[config.mk]
export PLATFORM = asap7
export DESIGN_NAME = vec_issue_ctrl
export DESIGN_NICKNAME = d
export VERILOG_FILES = /design/src/rtl/vec_issue_ctrl.sv
export SDC_FILE = /design/constraint.sdc
export NUM_CORES = 2
export LEC_CHECK = 0
export BUFFER_PORTS_ARGS = -buffer_cell BUFx3_ASAP7_75t_R
export CAP_MARGIN = 20
export CORE_AREA = 1.5 1.5 52.5 52.7
export CORNER = TC
export CTS_BUF_LIST = BUFx4_ASAP7_75t_R BUFx8_ASAP7_75t_R BUFx16f_ASAP7_75t_R
export DETAILED_ROUTE_END_ITERATION = 16
export DIE_AREA = 0 0 54 54.2
export GPL_TIMING_DRIVEN = 0
export PLACE_DENSITY = 0.69
export SETUP_SLACK_MARGIN = 5.0
export SLEW_MARGIN = 20
export SYNTH_ARGS = -nofsm -noshare
export SYNTH_HDL_FRONTEND = slang
export SYNTH_SLANG_ARGS = --single-unit
[constraint.sdc]
# times in ps, capacitances in fF
create_clock -name clk -period 8010 [get_ports clk]
set_input_delay 2002.5 -clock clk [delete_from_list [all_inputs] [get_ports clk]]
set_output_delay 2002.5 -clock clk [all_outputs]
set_load 2 [all_outputs]
[src/rtl/vec_issue_ctrl.sv]
// vec_issue_ctrl
//
// Issue controller between the scalar pipeline's vector decode stage and
// vec_exec. Incoming vector instructions are queued in a small circular
// FIFO. One instruction at a time is dispatched to vec_exec with a
// single-cycle new_instr pulse. The operands are held stable until
// vec_op_done, and the result is returned on a valid/ready writeback
// channel. Instructions with a reserved vsew encoding (4..7) never reach
// vec_exec. They return an error writeback with zero data instead.
//
// Ports:
//   clk, reset                 clock (rising edge), async active-high reset
//   req_valid / req_ready      request handshake from the pipeline
//   req_vsew, req_funct6,      instruction fields and source operands
//   req_vd, req_opa, req_opb
//   new_instr                  one-cycle start pulse to vec_exec
//   vsew, funct6,              dispatch registers, stable from ISSUE to WAIT
//   operand_a, operand_b
//   vec_exec_out, vec_op_done  result and completion strobe from vec_exec
//   wb_valid / wb_ready        writeback handshake
//   wb_vd, wb_data, wb_err     writeback tag, data and reserved-vsew flag
//   busy                       FSM not idle or FIFO not empty
//   op_count                   saturating count of completed writebacks
module vec_issue_ctrl #(
  parameter int VLEN   = 256,
  parameter int QDEPTH = 2,
  parameter int CNT_W  = 16
) (
  input  logic             clk,
  input  logic             reset,
  input  logic             req_valid,
  output logic             req_ready,
  input  logic [2:0]       req_vsew,
  input  logic [5:0]       req_funct6,
  input  logic [4:0]       req_vd,
  input  logic [VLEN-1:0]  req_opa,
  input  logic [VLEN-1:0]  req_opb,
  output logic             new_instr,
  output logic [2:0]       vsew,
  output logic [5:0]       funct6,
  output logic [VLEN-1:0]  operand_a,
  output logic [VLEN-1:0]  operand_b,
  input  logic [VLEN-1:0]  vec_exec_out,
  input  logic             vec_op_done,
  output logic             wb_valid,
  input  logic             wb_ready,
  output logic [4:0]       wb_vd,
  output logic [VLEN-1:0]  wb_data,
  output logic             wb_err,
  output logic             busy,
  output logic [CNT_W-1:0] op_count
);

  localparam int PTR_W   = (QDEPTH > 1) ? $clog2(QDEPTH) : 1;
  localparam int QCNT_W  = $clog2(QDEPTH + 1);
  localparam int ENTRY_W = 3 + 6 + 5 + 2 * VLEN;
  localparam logic [QCNT_W-1:0] QFULL = QCNT_W'(QDEPTH);

  typedef enum logic [1:0] {
    IDLE  = 2'd0,
    ISSUE = 2'd1,
    WAIT  = 2'd2,
    WB    = 2'd3
  } state_t;

  state_t              state_q, state_d;
  logic [ENTRY_W-1:0]  fifo_q [QDEPTH];
  logic [ENTRY_W-1:0]  fifo_d [QDEPTH];
  logic [PTR_W-1:0]    wr_ptr_q, wr_ptr_d;
  logic [PTR_W-1:0]    rd_ptr_q, rd_ptr_d;
  logic [QCNT_W-1:0]   count_q, count_d;
  logic [2:0]          vsew_q, vsew_d;
  logic [5:0]          funct6_q, funct6_d;
  logic [VLEN-1:0]     opa_q, opa_d;
  logic [VLEN-1:0]     opb_q, opb_d;
  logic [4:0]          vd_q, vd_d;
  logic [VLEN-1:0]     wb_data_q, wb_data_d;
  logic                wb_err_q, wb_err_d;
  logic [CNT_W-1:0]    op_count_q, op_count_d;

  logic                empty, full, push, pop;
  logic [ENTRY_W-1:0]  head;
  logic [2:0]          head_vsew;
  logic [5:0]          head_funct6;
  logic [4:0]          head_vd;
  logic [VLEN-1:0]     head_opa, head_opb;

  // req_ready depends only on the registered count, never on req_valid.
  assign empty = (count_q == '0);
  assign full  = (count_q == QFULL);
  assign push  = req_valid && !full;

  assign head        = fifo_q[rd_ptr_q];
  assign head_vsew   = head[ENTRY_W-1  -: 3];
  assign head_funct6 = head[ENTRY_W-4  -: 6];
  assign head_vd     = head[ENTRY_W-10 -: 5];
  assign head_opa    = head[2*VLEN-1   -: VLEN];
  assign head_opb    = head[VLEN-1:0];

  // Dispatch FSM. A pop happens from IDLE, or from WB on the writeback
  // handshake so that queued work follows with no IDLE bubble. Reserved
  // heads (vsew[2] set) skip vec_exec and go straight to an error writeback
  // without disturbing the operands currently on the dispatch outputs.
  always_comb begin
    state_d    = state_q;
    vsew_d     = vsew_q;
    funct6_d   = funct6_q;
    opa_d      = opa_q;
    opb_d      = opb_q;
    vd_d       = vd_q;
    wb_data_d  = wb_data_q;
    wb_err_d   = wb_err_q;
    op_count_d = op_count_q;
    pop        = 1'b0;

    case (state_q)
      IDLE: begin
        if (!empty) pop = 1'b1;
      end
      ISSUE: begin
        state_d = WAIT;
      end
      WAIT: begin
        if (vec_op_done) begin
          wb_data_d = vec_exec_out;
          wb_err_d  = 1'b0;
          state_d   = WB;
        end
      end
      WB: begin
        if (wb_ready) begin
          if (op_count_q != '1) op_count_d = op_count_q + CNT_W'(1);
          if (!empty) pop = 1'b1;
          else        state_d = IDLE;
        end
      end
      default: state_d = IDLE;
    endcase

    if (pop) begin
      vd_d = head_vd;
      if (head_vsew[2]) begin
        wb_err_d  = 1'b1;
        wb_data_d = '0;
        state_d   = WB;
      end else begin
        vsew_d   = head_vsew;
        funct6_d = head_funct6;
        opa_d    = head_opa;
        opb_d    = head_opb;
        wb_err_d = 1'b0;
        state_d  = ISSUE;
      end
    end
  end

  // Circular FIFO bookkeeping. Push and pop never target the same slot:
  // push needs a free slot and pop needs a filled one.
  always_comb begin
    fifo_d   = fifo_q;
    wr_ptr_d = wr_ptr_q;
    rd_ptr_d = rd_ptr_q;
    count_d  = count_q;
    if (push) begin
      fifo_d[wr_ptr_q] = {req_vsew, req_funct6, req_vd, req_opa, req_opb};
      wr_ptr_d         = wr_ptr_q + PTR_W'(1);
    end
    if (pop) rd_ptr_d = rd_ptr_q + PTR_W'(1);
    case ({push, pop})
      2'b10:   count_d = count_q + QCNT_W'(1);
      2'b01:   count_d = count_q - QCNT_W'(1);
      default: count_d = count_q;
    endcase
  end

  // State register. Reset flushes the queue and abandons any in-flight op.
  always_ff @(posedge clk or posedge reset) begin
    if (reset) begin
      state_q    <= IDLE;
      for (int i = 0; i < QDEPTH; i++) fifo_q[i] <= '0;
      wr_ptr_q   <= '0;
      rd_ptr_q   <= '0;
      count_q    <= '0;
      vsew_q     <= '0;
      funct6_q   <= '0;
      opa_q      <= '0;
      opb_q      <= '0;
      vd_q       <= '0;
      wb_data_q  <= '0;
      wb_err_q   <= 1'b0;
      op_count_q <= '0;
    end else begin
      state_q    <= state_d;
      fifo_q     <= fifo_d;
      wr_ptr_q   <= wr_ptr_d;
      rd_ptr_q   <= rd_ptr_d;
      count_q    <= count_d;
      vsew_q     <= vsew_d;
      funct6_q   <= funct6_d;
      opa_q      <= opa_d;
      opb_q      <= opb_d;
      vd_q       <= vd_d;
      wb_data_q  <= wb_data_d;
      wb_err_q   <= wb_err_d;
      op_count_q <= op_count_d;
    end
  end

  assign req_ready = !full;
  assign new_instr = (state_q == ISSUE);
  assign wb_valid  = (state_q == WB);
  assign busy      = (state_q != IDLE) || !empty;
  assign vsew      = vsew_q;
  assign funct6    = funct6_q;
  assign operand_a = opa_q;
  assign operand_b = opb_q;
  assign wb_vd     = vd_q;
  assign wb_data   = wb_data_q;
  assign wb_err    = wb_err_q;
  assign op_count  = op_count_q;

endmodule

# [Word-level counts from Yosys, hierarchy flattened]
# Index checks and enable logic that the tools add are counted.
[classes] eq_ne=10 addsub=5 mul=0 bitwise=3 n_div=0 mux=24 n_shift=0 n_reduce_logical=16 n_lt_le_gt_ge=3
[ops] cell="526-bit two-way mux" count=4
[ops] cell="1052-bit bitwise mux" count=1
[ops] cell="256-bit two-way mux" count=4
[ops] cell="526-bit demux with 1-bit select" count=1
[ops] cell="16-bit by 1-bit adder with 16-bit output, second input constant" count=1
[ops] cell="16-bit inequality test, second input constant" count=1
[ops] cell="2-bit two-way mux" count=5
[ops] cell="2-bit equality test, second input constant" count=4
[ops] cell="2-bit nonzero test" count=4
[ops] cell="1-bit two-way mux" count=6
[ops] cell="3-bit by 1-bit inequality test with 1-bit output, second input constant" count=2
[ops] cell="2-bit one-hot mux with 3 select lines" count=1
[ops] cell="2-bit by 1-bit equality test with 1-bit output, second input constant" count=2
[ops] cell="2-bit greater-or-equal comparator, second input constant" count=2
[ops] cell="2-bit zero test" count=2
[ops] cell="1-bit NOT with 2-bit output" count=2
[ops] cell="2-bit one-hot mux with 2 select lines" count=1
[ops] cell="2-bit AND reduction" count=2
[ops] cell="4-bit AND reduction" count=1
[ops] cell="4-bit nonzero test" count=1
[ops] cell="3-bit inequality test, second input constant" count=1
[ops] cell="3-bit AND reduction" count=1
[ops] cell="1-bit adder, second input constant" count=2
[ops] cell="2-bit by 1-bit adder with 2-bit output, second input constant" count=1
[ops] cell="7 further kinds" count=9
[word_totals] output_inout_bits=803 mem_count=0 ramBits=0 elab_cells=75 mem_bits_ro=0 latchBits=0 input_bits=787 reg_bits=1856

# [Logic depth before layout (Yosys ltp)]
[logic_depth] ltp_word=6 mapped_depth=7 ltp_nobuf=5

# [Worst setup path before layout]
# No wires, ideal clock.
[synth_path] kind="register to output" startpoint="reg count_q[0]" endpoint="out busy" t_required_ps=6007.5 path_slack_ps=5792.2 stages_incl_launch_ff=6 path_buffers=3 arrival_ps=215.3 path_cell_list="DFFASRHQNx1 -> BUFx2 -> NAND2x1 -> BUFx2 -> BUFx2 -> OR2x2"
[synth_via] elab_chain_len=3
[synth_lines] item="start: declaration" line_no="71" text="logic [QCNT_W-1:0] count_q, count_d;"
[synth_lines] item="start signal: assignment" line_no="197" text="count_q <= count_d;"
[synth_lines] item="2-bit zero test" line_no="89" text="assign empty = (count_q == '0);"
[synth_lines] item="1-bit zero test" line_no="212" text="assign busy = (state_q != IDLE) || !empty;"
[synth_lines] item="1-bit logical OR" line_no="212"
[synth_lines] item="end: declaration" line_no="50" text="output logic busy,"
# Every way passes these cells.

# [Final worst setup path]
# Same ends and word-level chain as after synthesis.

==> key figures <==
Placed design
  • Area after DPL: about 1500 um^2
  • Post-placement cell count: 12,188
  • HPWL after DPL: 31.7 mm
  • PortBufs: 1,588
  • Place WS: around 5600 ps
  • RD Place Congestion: 0.691

Drt
  • Drt first-iter violations: 1,887
  • Post-DRT Antenna Nets: 0
  • Via density: 7.64
  • Wirelength per Cell: about 3.3 um
  • Final WL: between 40 and 50 mm
  • Vias post-DR: 94,537
  • Number of remaining DRC errors: 0
  • 1st-pass router iterations: 4

Global route
  • Grt M3 use: 31.7%
  • First-pass GRT wire length: 56.4 mm
  • Total Routing Usage GR: 15.9%
  • Largest net degree at the start of global routing: slightly above 50
  • Grt M2 use: about a third
  • Most Crowded Layer GR: M2
  • Vias in the first global route: 83,225
  • Total congestion overflow: 0
  • GR Util M4: 8.14%

Final layout
  • Fillers: 13,478
  • Area of the multi-input gates: 468 um^2
  • Core Util, Final: around three fifths
  • Final cell count without fillers: roughly 12,000
  • Nets: 12,509
  • Seq. cell area: around 700 um^2
  • Antenna cells: 0
  • Proportion of layout cells with a drive suffix above 1: 36.9%
  • Design area: 1550 um^2
  • Area Overhead vs Synth: 23.7%

Pwr
  • Leak: 1120 nW
  • Pwr Total: about 1.5 mW
  • Pwr Density: 953 nW/um^2
  • Max IR drop VDD: 0.000397 V

Synthesis
  • YS warnings: 1
  • Synth Cell Area: 1260 um^2
  • Share of the yosys chip area belonging to registers: a little under three fifths
  • Post-synthesis cell count: 8,132
  • Post-synth cell types: 30
  • Avg Cell Area, Syn: 0.154 um^2
  • Register bit total from synthesis: around 1,900

Clock network
  • Clock insertion delay at the later pin of the skew report: 102 ps
  • CTS Hold Buffers Added: 0
  • CTS tree: built
  • CTS Buffer Depth: 3
  • Num CTS Buffers: between 100 and 150
  • # H-tree levels: 3
  • Clock Root Buffer: BUFx16f
  • CTS Sinks: roughly 1,900
  • Clock transition at the registers of the reported paths: 19 ps
  • # Post-CTS Setup Buffers: 0
  • Post-CTS Resized: 0

Worst setup path
  • Crit path launch type: register
  • R2R Path End: operand_b[148]
  • Worst R2R Setup Slack: 7545 ps
  • R2R Path Start: rd_ptr_q
  • Setup CP Type: reg2out
  • CP Data Required Time: between 6000 and 7000 ps
  • Crit-path max FO: 10
  • Critical path arrival: 407 ps
  • CP endpoint kind: output pin
  • Worst setup endpoint: busy
  • Reg2reg path depth: 7
  • Worst setup path start: count_q[0]

Min path
  • Hold crit path type: reg2reg

Die
  • Chip width: 54 um
  • Core Box Area: 2600 um^2
  • Chip Height: around 54 um
  • Site row count: roughly 190
  • Starting Density: 48.3%
  • IO Pins: 1,590
  • Total die area: 2930 um^2

Timing
  • Pin slew with the least headroom to its limit: between 100 and 150 ps
  • Final Hold Fails: 0
  • Final setup fails: 0
  • Worst slew margin: between 60% and 70%
  • RSZ-0062 raised after global routing: false
  • Max frequency: 415 MHz
  • Final Max Tran Viols: 0
  • Tmin final: 2410 ps
  • Setup TNS: 0 ps
  • Final hold slack: 57.2 ps
  • Tcrit/Tclk final: 30.1%
  • Setup slack after layout: 5600 ps
  • Worst Skew: 13.2 ps

Outcome
  • Status: complete, no violations

Flow run
  • Max-cap violations: 0
[final cells by class]
| type | instances | share of cell area [%] |
|---|---|---|
| tap | 569 | 1.07 |
| multi-input combinational | 4795 | 30.1 |
| sequential | 1856 | 45.3 |
| timing repair buffer | 1632 | 10.1 |
| inverter | 810 | 2.29 |
| clock inverter | 57 | 0.375 |
| clock buffer | 131 | 2.37 |
| buffer | 669 | 3.18 |
| tie | 1857 | 5.23 |
[cell usage after synthesis]
| library cell | number | area share [%] |
|---|---|---|
| NAND3x1 | 1 | 0.013 |
| AO32x1 | 1 | 0.0093 |
| AND2x2 | 528 | 3.7 |
| AO211x2 | 2 | 0.037 |
| OR4x1 | 9 | 0.073 |
| BUFx3 | 31 | 0.22 |
| OR3x1 | 2 | 0.014 |
| XNOR2x2 | 17 | 0.22 |
| OR2x2 | 5 | 0.035 |
| NOR2x1 | 4 | 0.028 |
| OAI21x1 | 2 | 0.019 |
| AO21x1 | 533 | 3.7 |
| OA211x2 | 258 | 2.4 |
| OR5x1 | 1 | 0.0093 |
| AND3x1 | 9 | 0.063 |
| AOI21x1 | 525 | 4.9 |
| OA21x2 | 1054 | 8.6 |
| AND4x1 | 525 | 4.3 |
| TIELOx1 | 1 | 0.0035 |
| BUFx4f | 3 | 0.028 |
| INVx1 | 809 | 2.8 |
| TIEHIx1 | 1 | 0.0035 |
| INVx3 | 1 | 0.0058 |
| NOR3x1 | 1 | 0.013 |
| DFFASRHQNx1 | 1856 | 56 |
| AO221x2 | 1 | 0.013 |
| NAND2x1 | 1314 | 9.2 |
| AOI211x1 | 2 | 0.028 |
| AOI22x1 | 1 | 0.012 |
| BUFx2 | 635 | 3.7 |
[layout by cell type (no fill, tap or decap), types with 4 or more instances in the layout]
cell type	count
DFFASRHQNx1	1856
TIEHIx1	1856
BUFx3	1619
NAND2x1	1314
OA21x2	1054
INVx1	808
BUFx2	635
AO21x1	533
AND2x2	528
AND4x1	525
AOI21x1	525
OA211x2	258
BUFx16f	114
BUFx24	33
XNOR2x2	17
INVx2	17
BUFx4	15
INVx3	14
BUFx8	13
OR4x1	9
AND3x1	9
INVx4	9
INVx5	7
OR2x2	5
NOR2x1	4
INVx8	4
INVx6	4
[worst min-delay path by stage]
stage	startpoint	endpoint	slack, ps	cells after the start
2_1_floorplan	wb_err	wb_err	55	1
3_3_place_gp	wb_err	wb_err	57	1
3_5_place_dp	vsew[0]	vsew[0]	58	1
4_1_cts	operand_a[129]	operand_a[129]	58	1
5_1_grt	operand_b[116]	operand_b[116]	58	1
6_report	operand_a[211]	operand_a[211]	57	1
[flip-flops by register name, summed over array words and instances (netlist names)]
| signal | flops |
|---|---|
| funct6 | 6 |
| state_q | 2 |
| vsew | 2 |
| wb_err | 1 |
| op_count | 16 |
| wr_ptr_q | 1 |
| wb_data | 256 |
| operand_a | 256 |
| operand_b | 256 |
| count_q | 2 |
| rd_ptr_q | 1 |
| fifo_q | 1052 |
| wb_vd | 5 |
[where the power goes]
group	internal [mW]	leakage, nW	total (mW)	switching [mW]
Combinational	0.351	703	0.718	0.366
Sequential	0.470	352	0.562	0.0924
Clock	0.100	63.5	0.201	0.100
Total	0.921	1120	1.48	0.559
[worst max-delay path: stages, from the launching register on]
cell and delay [ps]:
DFFASRHQNx1 55, BUFx2 34, NAND2x1 58, BUFx2 57
BUFx2 46, OR2x2 31, BUFx3 21
[logic make-up after synthesis]
logic type	share of synthesized area, %
AO/OA/AOI/OAI	19.7
XOR/XNOR	0.217
buffers and inverters	6.75
flip-flops	56.0
other	0.00696
AND/OR/NAND/NOR	17.3
[layer usage]
metal  part of all wire [%]  vias up  wire length [um]
M1                        -    32051                 -
M6                    0.030        6                12
M2                       29    53103             11700
M3                       48     7960             19200
M4                       16     1395              6400
M7                     0.12        -                47
M5                      7.2       22              2910
Note: power is estimated with default switching activity, not from simulation.
